This run uses the ASAP7 PDK with modified .lib files. The gates' delay, capacitance and power values were changed, so the results differ from those of the original ASAP7. The other PDK files (.lef, .gds, wire RC) are unchanged.

<file path="src/rtl/lsu_align.sv">
// Load/store alignment between the MEM pipeline register and dmem; optional split of misaligned accesses (LSU_MISALIGN_SPLIT_EN).
// Latency: dmem_* combinational from request/state; load_data/load_valid one cycle after an aligned access, after the second access when split.
// Backpressure: stall=1 during the first half of a split access, so the pipeline holds its request for one extra cycle; otherwise never stalls.
//
// Build option: define LSU_MISALIGN_SPLIT_EN to split misaligned halfword/word accesses into two
// word accesses (IDLE -> SPLIT2). Without it, misaligned requests are rejected with a misalign_err pulse.

module lsu_align #(
   parameter int XLEN        = 32,
   parameter bit ALIGN_CHECK = 1'b1
) (
   input  logic            clk,
   input  logic            reset,
   input  logic            req_valid,
   input  logic            req_store,
   input  logic [1:0]      req_size,
   input  logic            req_unsigned,
   input  logic [XLEN-1:0] req_addr,
   input  logic [XLEN-1:0] req_wdata,
   output logic            stall,
   output logic            load_valid,
   output logic [XLEN-1:0] load_data,
   output logic            misalign_err,
   output logic            dmem_we,
   output logic [XLEN-1:0] dmem_a,
   output logic [XLEN-1:0] dmem_wd,
   output logic [3:0]      dmem_byteen,
   input  logic [XLEN-1:0] dmem_rd
);

`ifdef LSU_MISALIGN_SPLIT_EN
   localparam bit SPLIT_EN = 1'b1;
   typedef enum logic {IDLE = 1'b0, SPLIT2 = 1'b1} state_t;
`else
   localparam bit SPLIT_EN = 1'b0;
   typedef enum logic {IDLE = 1'b0} state_t;
`endif

   // Byte-lane mask for an access size, right-justified (size 11 behaves as word).
   function automatic logic [3:0] size_mask(input logic [1:0] size);
      case (size)
         2'b00:   return 4'b0001;
         2'b01:   return 4'b0011;
         default: return 4'b1111;
      endcase
   endfunction

   // Number of bytes moved by an access size.
   function automatic logic [2:0] size_bytes(input logic [1:0] size);
      case (size)
         2'b00:   return 3'd1;
         2'b01:   return 3'd2;
         default: return 3'd4;
      endcase
   endfunction

   // Sign/zero extension of a right-justified load value to 32 bits.
   function automatic logic [31:0] extend(input logic [31:0] raw, input logic [1:0] size,
                                          input logic uns);
      logic fill;
      case (size)
         2'b00: begin
            fill = ~uns & raw[7];
            return {{24{fill}}, raw[7:0]};
         end
         2'b01: begin
            fill = ~uns & raw[15];
            return {{16{fill}}, raw[15:0]};
         end
         default: return raw;
      endcase
   endfunction

   state_t     state;
   state_t     state_nxt;
   logic       in_split;
   logic [1:0] req_off;
   logic       req_mis;

`ifdef LSU_MISALIGN_SPLIT_EN
   // Request captured at the first half of a split so the second half does not depend on the bus.
   logic        h_store;
   logic [1:0]  h_size;
   logic        h_unsigned;
   logic [1:0]  h_off;
   logic [29:0] h_word;
   logic [31:0] h_wdata;
   logic [31:0] hold_rd;

   assign in_split = (state == SPLIT2);
`else
   assign in_split = (state != IDLE);
`endif

   // Effective byte offset and misalignment of the incoming request.
   always_comb begin
      req_off = req_addr[1:0];
      if (!ALIGN_CHECK && req_size != 2'b00) begin
         req_off = 2'b00;
      end
      req_mis = ({1'b0, req_off} + size_bytes(req_size)) > 3'd4;
   end

   // State register.
   always_ff @(posedge clk) begin
      if (reset) begin
         state <= IDLE;
      end else begin
         state <= state_nxt;
      end
   end

   // Next state: a misaligned request in IDLE spends one extra cycle in SPLIT2.
   always_comb begin
      state_nxt = IDLE;
`ifdef LSU_MISALIGN_SPLIT_EN
      if (!in_split && req_valid && req_mis) begin
         state_nxt = SPLIT2;
      end
`endif
   end

   // dmem access and stall, combinational from the request (IDLE) or the held request (SPLIT2).
   always_comb begin
      stall       = 1'b0;
      dmem_we     = 1'b0;
      dmem_a      = '0;
      dmem_wd     = '0;
      dmem_byteen = 4'b0000;
      if (!reset) begin
         if (in_split) begin
`ifdef LSU_MISALIGN_SPLIT_EN
            dmem_a      = {h_word + 30'd1, 2'b00};
            dmem_we     = h_store;
            dmem_byteen = h_store ? (size_mask(h_size) >> (3'd4 - {1'b0, h_off})) : 4'b0000;
            dmem_wd     = h_wdata >> (6'd32 - {1'b0, h_off, 3'b000});
`endif
         end else if (req_valid) begin
            dmem_a = {req_addr[31:2], 2'b00};
            if (!req_mis || SPLIT_EN) begin
               dmem_we     = req_store;
               dmem_byteen = req_store ? (size_mask(req_size) << req_off) : 4'b0000;
               dmem_wd     = req_wdata << {req_off, 3'b000};
            end
            stall = req_mis && SPLIT_EN;
         end
      end
   end

   // Load return path, misalignment error pulse and split capture.
   always_ff @(posedge clk) begin
      if (reset) begin
         load_valid   <= 1'b0;
         load_data    <= '0;
         misalign_err <= 1'b0;
`ifdef LSU_MISALIGN_SPLIT_EN
         h_store      <= 1'b0;
         h_size       <= 2'b00;
         h_unsigned   <= 1'b0;
         h_off        <= 2'b00;
         h_word       <= '0;
         h_wdata      <= '0;
         hold_rd      <= '0;
`endif
      end else begin
         load_valid   <= 1'b0;
         misalign_err <= 1'b0;
         if (in_split) begin
`ifdef LSU_MISALIGN_SPLIT_EN
            // Low bytes come from the first word, the rest from lane 0 upward of the second.
            if (!h_store) begin
               load_valid <= 1'b1;
               load_data  <= extend(hold_rd | (dmem_rd << (6'd32 - {1'b0, h_off, 3'b000})),
                                    h_size, h_unsigned);
            end
`endif
         end else if (req_valid) begin
            if (!req_mis) begin
               if (!req_store) begin
                  load_valid <= 1'b1;
                  load_data  <= extend(dmem_rd >> {req_off, 3'b000}, req_size, req_unsigned);
               end
            end else begin
`ifdef LSU_MISALIGN_SPLIT_EN
               h_store    <= req_store;
               h_size     <= req_size;
               h_unsigned <= req_unsigned;
               h_off      <= req_off;
               h_word     <= req_addr[31:2];
               h_wdata    <= req_wdata;
               hold_rd    <= dmem_rd >> {req_off, 3'b000};
`else
               misalign_err <= 1'b1;
`endif
            end
         end
      end
   end

endmodule

</file>
<file path="config.mk">
export PLATFORM = asap7
export DESIGN_NAME = lsu_align
export DESIGN_NICKNAME = d
export VERILOG_FILES = /design/src/rtl/lsu_align.sv
export SDC_FILE = /design/constraint.sdc
export NUM_CORES = 1
export LEC_CHECK = 0
export ABC_AREA = 1
export ABC_CLOCK_PERIOD_IN_PS = 346
export BUFFER_PORTS_ARGS = -buffer_cell BUFx3_ASAP7_75t_R
export CAP_MARGIN = 20
export CORE_MARGIN = 0.75
export CORE_UTILIZATION = 40
export CORNER = TC
export DETAILED_ROUTE_END_ITERATION = 8
export PLACE_DENSITY = 0.82
export SLEW_MARGIN = 40
export SYNTH_ARGS = -nofsm -noshare
export SYNTH_HDL_FRONTEND = slang
export SYNTH_SLANG_ARGS = --single-unit
export TC_NLDM_LIB_FILES = /design/modified/asap7sc7p5t_AO_RVT_TT_nldm_211120.lib /design/modified/asap7sc7p5t_INVBUF_RVT_TT_nldm_220122.lib /design/modified/asap7sc7p5t_OA_RVT_TT_nldm_211120.lib /design/modified/asap7sc7p5t_SIMPLE_RVT_TT_nldm_211120.lib /design/modified/asap7sc7p5t_SEQ_RVT_TT_nldm_220123.lib
</file>
<file path="constraint.sdc">
# times in ps, capacitances in fF
create_clock -name clk -period 346 [get_ports clk]
set_input_delay 34.6 -clock clk [delete_from_list [all_inputs] [get_ports clk]]
set_output_delay 34.6 -clock clk [all_outputs]
set_load 5 [all_outputs]
</file>
<file path="asap7_excerpts/config.mk">
# From asap7/config.mk (excerpt)
# A value set with ?= is a default, which the design's own settings replace.
export DONT_USE_CELLS          = *x1p*_ASAP7* *xp*_ASAP7*
export DONT_USE_CELLS          += SDF* ICG*
export IO_PLACER_H             ?= M4
export IO_PLACER_V             ?= M5
export MIN_ROUTING_LAYER       ?= M2
export MIN_CLK_ROUTING_LAYER   ?= M4
export MAX_ROUTING_LAYER       ?= M7
</file>
<file path="asap7_excerpts/tech.lef">
# From asap7/lef/asap7_tech_1x_201209.lef (excerpt)
LAYER M2
  TYPE ROUTING ;
  DIRECTION HORIZONTAL ;
  WIDTH 0.018 ;
  PITCH 0.045 0.036 ;
END M2
LAYER M3
  TYPE ROUTING ;
  DIRECTION VERTICAL ;
  PITCH 0.036 ;
  WIDTH 0.018 ;
END M3
LAYER M4
  TYPE ROUTING ;
  DIRECTION HORIZONTAL ;
  PITCH 0.048 ;
  WIDTH 0.024 ;
END M4
LAYER M5
  TYPE ROUTING ;
  DIRECTION VERTICAL ;
  PITCH 0.048 ;
  WIDTH 0.024 ;
END M5
LAYER M6
  TYPE ROUTING ;
  DIRECTION HORIZONTAL ;
  PITCH 0.064 ;
  WIDTH 0.032 ;
END M6
LAYER M7
  TYPE ROUTING ;
  DIRECTION VERTICAL ;
  PITCH 0.064 ;
  WIDTH 0.032 ;
  TYPE ROUTING ;
  DIRECTION VERTICAL ;
END M7
# From asap7/lef/asap7sc7p5t_28_R_1x_220121a.lef (excerpt)
SITE asap7sc7p5t
  CLASS CORE ;
  SIZE 0.054 BY 0.270 ;
END asap7sc7p5t
</file>
<file path="asap7_excerpts/setRC.tcl">
# From asap7/setRC.tcl (excerpt)
# kohm/um and fF/um, for estimates until the routed wires are extracted.
set_layer_rc -layer M2 -resistance 4.62311E-02 -capacitance 1.84542E-01
set_layer_rc -layer M3 -resistance 3.63251E-02 -capacitance 1.53955E-01
set_layer_rc -layer M4 -resistance 2.03083E-02 -capacitance 1.89434E-01
set_layer_rc -layer M5 -resistance 1.93005E-02 -capacitance 1.71593E-01
set_layer_rc -layer M6 -resistance 1.18619E-02 -capacitance 1.76146E-01
set_layer_rc -layer M7 -resistance 1.25311E-02 -capacitance 1.47030E-01
set_wire_rc -signal -resistance 3.23151E-02 -capacitance 1.73323E-01
set_wire_rc -clock -resistance 5.13971E-02 -capacitance 1.44549E-01
</file>
<file path="asap7_excerpts/modified/cells.lib">
/* modified .lib (not the original values) */
/* Excerpt of the modified library that the flow read. It holds, for a selection of cell families,
   the type with the most instances after synthesis (run 1). Some cells of the worst setup path
   after layout (run 1) are included. Some of that path's arcs have their delay table, with only the
   index points near the path's slews and loads. Further tables are examples, with their first few
   index points only. Units and nominal conditions, the same in each file, are given once. Other
   cells, attributes and tables are omitted. */
/* /design/modified/asap7sc7p5t_AO_RVT_TT_nldm_211120.lib (modified) */
library (asap7sc7p5t_AO_RVT_TT_nldm_211120) {
  delay_model : table_lookup;
  capacitive_load_unit (1,ff);
  leakage_power_unit : "1pW";
  time_unit : "1ps";
  voltage_unit : "1V";
  nom_voltage : 0.7;
  lu_table_template (delay_template_7x7_x1) {
    variable_1 : input_net_transition;
    variable_2 : total_output_net_capacitance;
  }
  cell (AOI211x1_ASAP7_75t_R) {
    area : 0.17496;
    leakage_power () {
      value : 58.4148;
    }
    pin (Y) {
      direction : output;
      function : "(!A1 * !B * !C) + (!A2 * !B * !C)";
    }
    pin (A1) {
      direction : input;
      capacitance : 0.542092;
    }
    pin (A2) {
      direction : input;
      capacitance : 0.597338;
    }
    pin (B) {
      direction : input;
      capacitance : 0.581244;
    }
    pin (C) {
      direction : input;
      capacitance : 0.636365;
    }
  }
  cell (AOI21x1_ASAP7_75t_R) {
    area : 0.11664;
    pin (Y) {
      direction : output;
      function : "(!A1 * !B) + (!A2 * !B)";
      timing () {
        related_pin : "A1";
        timing_sense : negative_unate;
        timing_type : combinational;
        cell_fall (delay_template_7x7_x1) {
          index_1 ("40, 80");
          index_2 ("1.44, 2.88, 5.76");
          values ( \
            "34.1125, 44.0993, 60.2434", \
            "44.4338, 57.5281, 79.2806" \
          );
        }
      }
    }
    pin (A1) {
      direction : input;
      capacitance : 0.734263;
    }
    pin (A2) {
      direction : input;
      capacitance : 0.635771;
    }
    pin (B) {
      direction : input;
      capacitance : 0.748684;
    }
  }
}
/* /design/modified/asap7sc7p5t_INVBUF_RVT_TT_nldm_220122.lib (modified) */
library (asap7sc7p5t_INVBUF_RVT_TT_nldm_211120) {
  lu_table_template (delay_template_7x7_x1) {
    variable_1 : input_net_transition;
    variable_2 : total_output_net_capacitance;
  }
  cell (BUFx2_ASAP7_75t_R) {
    area : 0.0729;
    leakage_power () {
      value : 122.783;
    }
    pin (Y) {
      direction : output;
      function : "A";
    }
    pin (A) {
      direction : input;
      capacitance : 0.352624;
    }
  }
  cell (BUFx3_ASAP7_75t_R) {
    area : 0.08748;
    pin (Y) {
      direction : output;
      function : "A";
      timing () {
        related_pin : "A";
        timing_sense : positive_unate;
        timing_type : combinational;
        cell_fall (delay_template_7x7_x1) {
          index_1 ("20, 40");
          index_2 ("2.88, 5.76");
          values ( \
            "32.2344, 37.2038", \
            "40.6416, 45.7758" \
          );
        }
      }
    }
    pin (A) {
      direction : input;
      capacitance : 0.415529;
    }
  }
  cell (INVx1_ASAP7_75t_R) {
    area : 0.04374;
    leakage_power () {
      value : 56.7863;
    }
    pin (Y) {
      direction : output;
      function : "!A";
    }
    pin (A) {
      direction : input;
      capacitance : 0.551736;
    }
  }
  cell (INVx2_ASAP7_75t_R) {
    area : 0.05832;
    pin (Y) {
      direction : output;
      function : "!A";
      timing () {
        related_pin : "A";
        timing_sense : negative_unate;
        timing_type : combinational;
        cell_rise (delay_template_7x7_x1) {
          index_1 ("20, 40");
          index_2 ("5.76, 11.52, 23.04");
          values ( \
            "20.5727, 31.7918, 54.2258", \
            "27.5331, 39.2042, 61.5575" \
          );
        }
      }
    }
    pin (A) {
      direction : input;
      capacitance : 1.0616;
    }
  }
}
/* /design/modified/asap7sc7p5t_OA_RVT_TT_nldm_211120.lib (modified) */
library (asap7sc7p5t_OA_RVT_TT_nldm_211120) {
  lu_table_template (delay_template_7x7_x1) {
    variable_1 : input_net_transition;
    variable_2 : total_output_net_capacitance;
  }
  power_lut_template (power_template_7x7_x1) {
    variable_1 : input_transition_time;
    variable_2 : total_output_net_capacitance;
  }
  cell (OAI21x1_ASAP7_75t_R) {
    area : 0.11664;
    leakage_power () {
      value : 144.288;
    }
    pin (Y) {
      direction : output;
      function : "(!A1 * !A2) + (!B)";
      timing () {
        related_pin : "A1";
        timing_sense : negative_unate;
        timing_type : combinational;
        cell_rise (delay_template_7x7_x1) {
          index_1 ("40, 80");
          index_2 ("0.72, 1.44, 2.88, 5.76");
          values ( \
            "32.5535, 39.2275, 50.5876, 69.6432", \
            "42.8211, 51.5958, 66.7255, 90.9115" \
          );
        }
      }
      internal_power () {
        related_pin : "B";
        when : "(!A1 * A2)";
        rise_power (power_template_7x7_x1) {
          index_1 ("5, 10, 20");
          index_2 ("0.72, 1.44, 2.88");
          values ( \
            "0.353617, 0.357415, 0.363517", \
            "0.343316, 0.350195, 0.352695", \
            "0.33884, 0.340851, 0.348781" \
          );
        }
      }
    }
    pin (A1) {
      direction : input;
      capacitance : 0.767556;
    }
    pin (A2) {
      direction : input;
      capacitance : 0.657223;
    }
    pin (B) {
      direction : input;
      capacitance : 0.862976;
    }
  }
}
/* /design/modified/asap7sc7p5t_SIMPLE_RVT_TT_nldm_211120.lib (modified) */
library (asap7sc7p5t_SIMPLE_RVT_TT_nldm_211120) {
  lu_table_template (delay_template_7x7_x1) {
    variable_1 : input_net_transition;
    variable_2 : total_output_net_capacitance;
  }
  power_lut_template (power_template_7x7_x1) {
    variable_1 : input_transition_time;
    variable_2 : total_output_net_capacitance;
  }
  cell (AND3x1_ASAP7_75t_R) {
    area : 0.08748;
    leakage_power () {
      value : 81.6156;
    }
    pin (Y) {
      direction : output;
      function : "(A * B * C)";
      timing () {
        related_pin : "A";
        timing_sense : positive_unate;
        timing_type : combinational;
        cell_rise (delay_template_7x7_x1) {
          index_1 ("5, 10");
          index_2 ("0.72, 1.44, 2.88");
          values ( \
            "26.5029, 31.0796, 38.9066", \
            "28.0708, 32.7047, 40.4418" \
          );
        }
      }
    }
    pin (A) {
      direction : input;
      capacitance : 0.495394;
    }
    pin (B) {
      direction : input;
      capacitance : 0.464533;
    }
    pin (C) {
      direction : input;
      capacitance : 0.463924;
    }
  }
  cell (NAND2x1_ASAP7_75t_R) {
    area : 0.08748;
    leakage_power () {
      value : 64.7772;
    }
    pin (Y) {
      direction : output;
      function : "(!A) + (!B)";
      timing () {
        related_pin : "A";
        timing_sense : negative_unate;
        timing_type : combinational;
        cell_rise (delay_template_7x7_x1) {
          index_1 ("5, 10");
          index_2 ("0.72, 1.44");
          values ( \
            "18.0562, 23.2139", \
            "21.0409, 26.368" \
          );
        }
      }
    }
    pin (A) {
      direction : input;
      capacitance : 0.891165;
    }
    pin (B) {
      direction : input;
      capacitance : 0.891298;
    }
  }
  cell (NOR2x1_ASAP7_75t_R) {
    area : 0.08748;
    leakage_power () {
      value : 73.0359;
    }
    pin (Y) {
      direction : output;
      function : "(!A * !B)";
      timing () {
        related_pin : "B";
        timing_sense : negative_unate;
        timing_type : combinational;
        cell_fall (delay_template_7x7_x1) {
          index_1 ("20, 40, 80");
          index_2 ("0.72, 1.44");
          values ( \
            "12.9671, 16.4659", \
            "16.9589, 21.7276", \
            "22.4091, 28.8162" \
          );
        }
      }
      internal_power () {
        related_pin : "B";
        rise_power (power_template_7x7_x1) {
          index_1 ("5, 10, 20");
          index_2 ("0.72, 1.44, 2.88");
          values ( \
            "0.19843, 0.202319, 0.205114", \
            "0.192139, 0.198123, 0.199783", \
            "0.18782, 0.191008, 0.194551" \
          );
        }
      }
    }
    pin (A) {
      direction : input;
      capacitance : 0.670911;
    }
    pin (B) {
      direction : input;
      capacitance : 0.681511;
    }
  }
  cell (TIELOx1_ASAP7_75t_R) {
    area : 0.04374;
    leakage_power () {
      value : 1.34103;
    }
    pin (L) {
      direction : output;
      function : "0";
    }
  }
}
/* /design/modified/asap7sc7p5t_SEQ_RVT_TT_nldm_220123.lib (modified) */
library (asap7sc7p5t_SEQ_RVT_TT_nldm_220123) {
  lu_table_template (delay_template_7x7) {
    variable_1 : input_net_transition;
    variable_2 : total_output_net_capacitance;
  }
  power_lut_template (passive_power_template_7x1) {
    variable_1 : input_transition_time;
  }
  cell (DFFHQNx1_ASAP7_75t_R) {
    area : 0.2916;
    leakage_power () {
      value : 232.034;
    }
    pin (QN) {
      direction : output;
      function : "IQN";
      timing () {
        related_pin : "CLK";
        timing_sense : non_unate;
        timing_type : rising_edge;
        cell_rise (delay_template_7x7) {
          index_1 ("5, 10");
          index_2 ("0.72, 1.44, 2.88");
          values ( \
            "46.4167, 51.2409, 59.098", \
            "48.1252, 52.9548, 60.8135" \
          );
        }
      }
    }
    pin (CLK) {
      direction : input;
      capacitance : 0.446252;
      internal_power () {
        when : "(!D * !QN)";
        fall_power (passive_power_template_7x1) {
          index_1 ("5, 10, 20");
          values ( \
            "0.384471, 0.382171, 0.378219" \
          );
        }
      }
    }
    pin (D) {
      direction : input;
      capacitance : 0.525293;
    }
    ff (IQN,IQNN) {
      clocked_on : "CLK";
      next_state : "!D";
    }
  }
}
</file>
# results with the modified .lib
-- After elaboration in Yosys (flattened, before gate mapping)
Index checks and enable logic that the tools add are counted.
- input bits: 103
- output and inout port bits: 104
- bits in registers: 34
- logic and storage cells: 39
- bitwise operators: 6
- mux-type cells: 20
- add/sub/neg operators: 1
- reduce and logical (&&, ||, !) cells: 4
- shifts and indexed selects: 3
- $lt $le $gt $ge: 1
- eq/ne operators: 1
- operators by type and width (operator ; count):
    $mux 32 ; 5
    $pmux 32 s2 ; 1
    $shl 32x5->32 ; 1
    $shr 32x5->32 ; 1
    $mux 4 ; 7
    $pmux 4 s2 ; 1
    $pmux 3 s2 ; 1
    $mux 1 ; 5
    $not 1->1 ; 4
    $shl 4x2->4 ; 1
    $add 2x3->3 ; 1
    $gt 3x3->1 const B ; 1
    $reduce_and 3->1 ; 1
    $reduce_or 3->1 ; 1
    $and 1x1->1 ; 2
    $eq 2x1->1 const B ; 1
    $logic_not 2->1 ; 1
    $reduce_or 2->1 ; 1

-- Depth between registers and ports, before layout
Gate-level depths: netlist (run 1).
- word-level depth: 12
- mapped depth: 10
- depth with buffers taken out: 8

-- Least setup slack after synthesis (run 1)
Ideal clock, no wire load.
- kind: input-to-output
- start: in req_addr[1]
- end: out dmem_byteen[0]
- data arrival time: 291.9 ps
- path buffers: 2
- cell stages on the path: 6
- data required time: 311.4 ps
- slack: 19.5 ps
- cell sequence: BUFx3 > AOI21x1 > OAI21x1 > BUFx2 > NOR2x1 > AND3x1
- cells in the longest elaborated chain, start to end: 5
- elaborated cells on any way between the ends: 7
- those cells by class: add/sub (1); order compare (1); shift (1); mux (4)
- ends and longest elaborated chain (what ; RTL line ; text):
    start: declaration ; 18 ; input logic [XLEN-1:0] req_addr,
    $add 2x3->3 or $shl 4x2->4 (tied branches) ; 101, 142 ;
    $gt 3x3->1 or $mux 4 (tied branches) ; 101, 142 ;
    $mux 4 (*) ; 140 ; if (!req_mis || SPLIT_EN) begin
    $mux 4 (*) ; 138 ; end else if (req_valid) begin
    $mux 4 (*) ; 130 ; if (!reset) begin
    end: declaration ; 27 ; output logic [3:0] dmem_byteen,
Mark *: on every way between the ends. The rest lies on a longest branch, timed or not.

-- Final worst setup path (run 1)
- start: in req_addr[0]
- end: out dmem_wd[6]
- cells in the longest elaborated chain, start to end: 5
- elaborated cells on any way between the ends: 6
- those cells by class: add/sub (1); order compare (1); shift (1); mux (3)
- ends and longest elaborated chain (what ; RTL line ; text):
    $add 2x3->3 ; 101 ; req_mis = ({1'b0, req_off} + size_bytes(req_size)) > 3'd4;
    $gt 3x3->1 ; 101 ;
    $mux 32 (*) ; 140 ;
    $mux 32 (*) ; 138 ;
    $mux 32 (*) ; 130 ;
    end: declaration ; 26 ; output logic [XLEN-1:0] dmem_wd,
Marked as above.

-- The excerpt's cells in the synthesized netlist (run 1)
- instances and area (cell type ; count ; total area (um^2)):
    NOR2x1 ; 181 ; 15.834
    INVx1 ; 106 ; 4.636
    OAI21x1 ; 53 ; 6.182
    AND3x1 ; 40 ; 3.499
    BUFx2 ; 37 ; 2.697
    DFFHQNx1 ; 34 ; 9.914
    AOI211x1 ; 14 ; 2.449
    NAND2x1 ; 8 ; 0.700
    AOI21x1 ; 3 ; 0.350
    BUFx3 ; 2 ; 0.175
    TIELOx1 ; 1 ; 0.044
    other types (7) ; 91 ; 11.693
    total ; 570 ; 58.174

-- Cell delays on the worst setup path of the routed design (run 1)
Extracted parasitics: loads include the wires, and delays are computed at the effective capacitance, not at the whole load.
- kind: input-to-output
- arrival at the input port: 34.6 ps
- arc by arc (cell type ; pins ; edges ; input wire delay (ps) ; input transition (ps) ; fanout ; load (fF) ; arc delay (ps)):
    BUFx3 ; A to Y ; rise to rise ; 0.0 ; 0.1 ; 14 ; 10.44 ; 33.7
    AOI21x1 ; A1 to Y ; rise to fall ; 4.0 ; 50.6 ; 3 ; 2.91 ; 47.8
    OAI21x1 ; A1 to Y ; fall to rise ; 0.2 ; 55.8 ; 3 ; 2.47 ; 53.3
    NOR2x1 ; B to Y ; rise to fall ; 0.2 ; 64.0 ; 1 ; 1.09 ; 23.1
    INVx2 ; A to Y ; fall to rise ; 0.1 ; 24.1 ; 16 ; 13.98 ; 37.0
    NOR2x1 ; B to Y ; rise to fall ; 2.6 ; 67.5 ; 1 ; 0.89 ; 22.1
    BUFx3 ; A to Y ; fall to fall ; 0.1 ; 22.9 ; 1 ; 5.14 ; 37.2
- data arrival time: 296.2 ps
- data required time: 311.4 ps
- slack: 15.2 ps

# results with the modified .lib
==> results.yml, run 1 <==
global_routing:
  grt_overflow: 0
  grtUsageTotal_pct: 9.42
  grt_max_degree: 38
  grt_first_pass_wirelength_um: 2210
  grt_pass1_vias: 4843
final_layout:
  fin_area_um2: 79.1
  multiInputGateArea_um2: 40.6
  area_growth_syn_to_layout_pct: 36.0
  n_antenna_cell: 0
  nets: 863
  fillers: 792
  regArea_um2: 9.91
  drive_gt1_share_pct: 35.0
critical_path:
  critPathTopFamily: "buffers and inverters"
  worstPathArrival_ps: 296
  crit_chain: "BUFx3 > AOI21x1 > OAI21x1 > NOR2x1 > INVx2 > NOR2x1 > BUFx3"
  crit_fanout: 16
  slowest_delay_ps: 53
  cp-end-kind: "primary output"
  reg2reg_depth: 3
  worstPathRequired_ps: 311
  crit_buf_inv: 3
  r2r-end: "load_data[16]"
  reg2reg_from: "load_data[16]"
  worstSetupStartpointType: "input port"
  r2r_slack_ps: 234
  path_class: "input port to primary output"
  slowest_stage: "OAI21x1"
floorplanning:
  dieArea_um2: 184
  die_height_um: 13.6
  start_util_pct: 40.7
  core_um2: 143
  ios: 207
  fp.dieW_um: 13.6
  fp-row-count: 44
yosys:
  syn_area_um2: 58.2
  ys_async_sr_fraction_pct: 0
  ys_seq_elements: 34
  synth_top_area_share_pct: 27.2
  yosysMostFrequentCell: "NOR2x1"
  ys_seq_area_share_pct: 17.0
  yosys.area.top_type: "NOR2x1"
  synthFlopType: "DFFHQNx1"
  synth_common_cells: "181 x NOR2x1, 106 x INVx1, 53 x OAI21x1"
  synth_cell_types: 18
  avgSynthCellArea_um2: 0.102
  syn_inst: 570
  ys_warn_count: 1
  synth.top_cells.by_area: "NOR2x1 27%, DFFHQNx1 17%, NOR3x1 12%, OAI21x1 11%, INVx1 8.0%"
place:
  place_congestion: 0.596
  place_area_um2: 77.8
  dpl.hpwl_um: 1190
  io_buffers: 203
  place_ws_ps: -13.2
worst_hold_path:
  min_path_cells: 4
  hp-start: "req_valid"
  whs_endpoint: "misalign_err"
  hp-class: "input port to flop"
clock_tree:
  cts_tree: "done"
  path_clk_slew_ps: 28
  clock_path_buffers: 2
  clock-sinks: 34
  cts_buffers: 5
  cts_htree_levels: 2
  cts_root_buf: "BUFx4"
  post-cts-setup-buffers: 0
  clkLatencyLatePin_ps: 73
sta:
  setup_viol: 0
  finalMaxSlewViolations: 0
  hold_viol: 0
  worst_slew_pin_slew_ps: 150
  relSlewSlack_pct: 53.0
  grt_setup_unrepaired: "false"
  setup_ws_ps: 15.2
  clock_skew_ps: 0
  finalCritPeriodShare_pct: 95.6
  max_freq_mhz: 3020
  setup-tns-final_ps: 0
  min_period_ps: 331
drt:
  drc: 0
  ant_nets: 0
  drt_first_iter_violations: 94
  vias: 5030
  firstDrtPassIters: 4
  wl_um: 1400
  wire_per_inst_um: 1.65
  viasPerCell: 5.92
power:
  max-vdd-ir-drop_mv: 1.47
  leakage_nw: 65.0
  power_density_nw_per_um2: 4050
job:
  drv_cap: 0
outcome:
  status: "finished, final reports clean"
==> per-stage QoR <==
step	instances	total power [mW]	hold WS [ps]	util, %
after floorplan	572	0.205	32.8	-
after global placement	838	0.249	60.9	54.4
after detailed placement	838	0.250	60.2	54.4
after CTS	848	0.323	0.579	55.3
after global routing	849	0.336	15.2	55.3
final	849	0.321	14.0	55.3
==> how the worst max path moves through the flow <==
stage / start / to / slack, ps / cells past startpoint
final: req_addr[0] / dmem_wd[6] / 15 / 7
after global routing: req_addr[0] / dmem_byteen[2] / 2 / 8
after CTS: req_addr[0] / dmem_wd[6] / 18 / 7
after detailed placement: req_addr[0] / dmem_wd[6] / -13 / 7
after global placement: req_addr[0] / dmem_wd[15] / -0.5 / 7
after floorplan: req_addr[1] / dmem_byteen[0] / 20 / 6
==> cell families after synthesis <==
kind of cell / Yosys count / synth area share, %
and+or+nand+nor: 296 / 50.0
buffers and inverters: 146 / 13.2
AOI/OAI and AO/OA: 93 / 19.7
other: 1 / 0.0752
DFF: 34 / 17.0
==> per-layer routing <==
layer  track usage [%]  routed length [um]  vias up
M1                   -                   -     2136
M5                3.32                  68        2
M6                   0                   0        0
M3                17.9                 608      347
M7                   0                   0        -
M4                6.10                 253       76
M2                18.9                 470     2469
==> what timing repair did <==
item                                    4_1_cts  5_1_grt
resized for setup                             1        0
endpoints found under the setup margin       16        0
hold buffers                                  2        1
endpoints found under the hold margin         9        1
==> registers in the layout (all words and copies together), names as in the netlist <==
name,count
load_data,32
load_valid,1
misalign_err,1
==> cell usage in the layout (no fill, tap or decap), drive strengths merged <==
cell	n
AND2	23
AO21	13
NOR3	42
NOR2	183
AOI211	14
AND3	40
NAND2	8
TIELO	3
INV	107
OA22	8
DFFHQN	34
AOI21	3
OA21	2
BUF	228
OAI21	53
==> where the power goes <==
part / total, mW / switching (mW) / internal, mW
Sequential: 0.0856 / 0.00168 / 0.0839
Clock: 0.0744 / 0.0387 / 0.0357
Combinational: 0.161 / 0.0980 / 0.0629
==> area by class of cell <==
| type | instances | share of cell area (%) |
|---|---|---|
| Tie cell | 3 | 0.166 |
| Sequential cell | 34 | 12.5 |
| Tap cell | 88 | 3.24 |
| Inverter | 106 | 5.90 |
| Multi-Input combinational cell | 389 | 51.3 |
| Timing Repair Buffer | 221 | 25.5 |
| Clock inverter | 1 | 0.111 |
| Clock buffer | 7 | 1.31 |
==> tightest hold or removal path, delay by kind of cell <==
family	cells	cell delay (ps)
and+or+nand+nor	2	37
buffers and inverters	2	31
Power figures use the tool's default switching activity.
==> run 2, diff against run 1 <==
--- a/config.mk
+++ b/config.mk
@@ -9,11 +9,11 @@
 export ABC_CLOCK_PERIOD_IN_PS = 346
 export BUFFER_PORTS_ARGS = -buffer_cell BUFx3_ASAP7_75t_R
 export CAP_MARGIN = 20
-export CORE_MARGIN = 0.75
-export CORE_UTILIZATION = 40
+export CORE_MARGIN = 1
+export CORE_UTILIZATION = 45
 export CORNER = TC
 export DETAILED_ROUTE_END_ITERATION = 8
-export PLACE_DENSITY = 0.82
+export PLACE_DENSITY = 0.89
 export SLEW_MARGIN = 40
 export SYNTH_ARGS = -nofsm -noshare
 export SYNTH_HDL_FRONTEND = slang
# results with the modified .lib
==> results.yml, run 2 (synthesized netlist as in run 1, its figures left out) <==
outcome:
  status: "finished, final reports clean"
power:
  max-vdd-ir-drop_mv: 1.36
  power_density_nw_per_um2: 3910
  internal-power_mw: 0.166
  combPwrFrac_pct: 52.5
  leakage_nw: 64.6
  clockPowerShare_pct: 19.6
  p_total_mw: 0.307
  pwr-share-seq_pct: 27.9
  switching_share_pct: 46.1
  p_switching_mw: 0.142
place:
  io_buffers: 203
  place_ws_ps: 12.4
  place_congestion: 0.586
  dpl.hpwl_um: 1250
  dp.cells: 832
  place_area_um2: 77.6
drt:
  wl_um: 1460
  viasPerCell: 6.01
  wl_m3_um: 627
  firstDrtPassIters: 3
  drc: 0
  routed-wl-m4_um: 239
  ant_nets: 0
  vias: 5075
  drt_first_iter_violations: 76
  wire_per_inst_um: 1.73
  wl_m2_um: 531
final_layout:
  final_common_cell: "BUFx3"
  drive_gt1_share_pct: 34.9
  layout_common_cells: "203 x BUFx3, 181 x NOR2x1, 105 x INVx1, 53 x OAI21x1, 42 x NOR3x1"
  regMostFlops: "load_data"
  n_antenna_cell: 0
  fillers: 673
  instances_no_fill: 844
  regArea_um2: 9.91
  largest_reg_flops: 32
  fin_area_um2: 78.6
  top_regs: "load_data: 32 flops, load_valid: 1 flops, misalign_err: 1 flops"
  nets: 864
  area_growth_syn_to_layout_pct: 35.2
  multiInputGateArea_um2: 40.6
sta:
  relSlewSlack_pct: 60.0
  hold_viol: 0
  worst_slew_pin_slew_ps: 128
  setup_ws_ps: 15.7
  setup-tns-final_ps: 0
  clock_skew_ps: 0
  min_period_ps: 330
  finalCritPeriodShare_pct: 95.5
  grt_setup_unrepaired: "false"
  finalMaxSlewViolations: 0
  setup_viol: 0
  max_freq_mhz: 3030
clock_tree:
  path_clk_slew_ps: 29
  cts_root_buf: "BUFx4"
  cts_tree: "done"
  clock-sinks: 34
  clkLatencyLatePin_ps: 73
  cts_resized: 0
  post-cts-setup-buffers: 0
  clock_path_buffers: 2
  postCtsHoldBufs: 1
  cts_htree_levels: 2
  cts_buffers: 5
worst_hold_path:
  hp-class: "input port to flop"
critical_path:
  crit_fanout: 16
  worstSetupStartpointType: "input port"
  worstPathRequired_ps: 311
  path_class: "input port to primary output"
  crit_chain: "BUFx3 > AOI21x1 > OAI21x1 > NOR2x1 > INVx1 > NOR2x1 > BUFx3"
  worstPathArrival_ps: 296
  cp-end-kind: "primary output"
  crit_buf_inv: 3
  slowest_delay_ps: 60
  critPathTopFamily: "buffers and inverters"
  slowest_stage: "INVx1"
floorplanning:
  fp-row-count: 41
  die_height_um: 13.4
  dieArea_um2: 179
  core_um2: 126
  start_util_pct: 46.3
  ios: 207
  fp.dieW_um: 13.4
global_routing:
  grt_overflow: 0
  grt_max_degree: 43
  grtUsageTotal_pct: 9.61
  grt_first_pass_wirelength_um: 2260
  grt_pass1_vias: 4871
job:
  drv_cap: 0
==> run 2: cell count changes in the layout (fill, tap and decap cells not counted) <==
cell and change:
BUFx10 -1, INVx3 +2, INVx4 -1, INVx2 -1, BUFx2 +1, INVx5 +1
INVx1 +1, BUFx16f -1
==> run 2: layer usage <==
metal | global-route usage, % | vias to the layer above | share of wire, %
M5 | 2.98 | 0 | 4.0
M3 | 17.9 | 365 | 43
M6 | 0 | 0 | 0
M4 | 6.04 | 71 | 16
M1 | - | 2138 | -
M2 | 20.5 | 2501 | 36
M7 | 0 | - | 0
==> run 2: power groups by stage <==
| stage | sequential, mW | clock (mW) | combinational (mW) |
|---|---|---|---|
| final | 0.0856 | 0.0603 | 0.161 |
| after global routing | 0.0859 | 0.0645 | 0.170 |
| after CTS | 0.0856 | 0.0606 | 0.162 |
| after detailed placement | 0.0890 | 0 | 0.161 |
| after global placement | 0.0888 | 0 | 0.160 |
| after floorplan | 0.0888 | 0 | 0.116 |
==> run 2: worst min-delay path, delay by kind of cell <==
kind                   cells  cell delay (ps)
buffers and inverters      2               42
AND/OR/NAND/NOR            1               13
==> run 2: layout make-up <==
type,count,area share (%)
Multi-Input combinational cell,389,51.6
Timing Repair Buffer,222,25.7
Sequential cell,34,12.6
Inverter,106,5.91
Tap cell,82,3.04
Clock buffer,5,0.649
Clock inverter,3,0.315
Tie cell,3,0.167
==> run 2: path summary, 6_finish.rpt <==
check	from	to	slack [ps]	cells after the start
min reg2reg	load_data[3]	load_data[3]	72	3
min	req_store	load_valid	1	3
max reg2reg	load_data[22]	load_data[22]	233	3
max	req_addr[0]	dmem_wd[14]	16	7
==> run 2: metrics by stage <==
stage	utilization, %	hold WS [ps]
detailed placement	61.8	61.8
finish	62.6	1.30
global placement	61.8	61.1
global route	62.6	2.26
floorplan	-	32.8
CTS	62.5	0.439
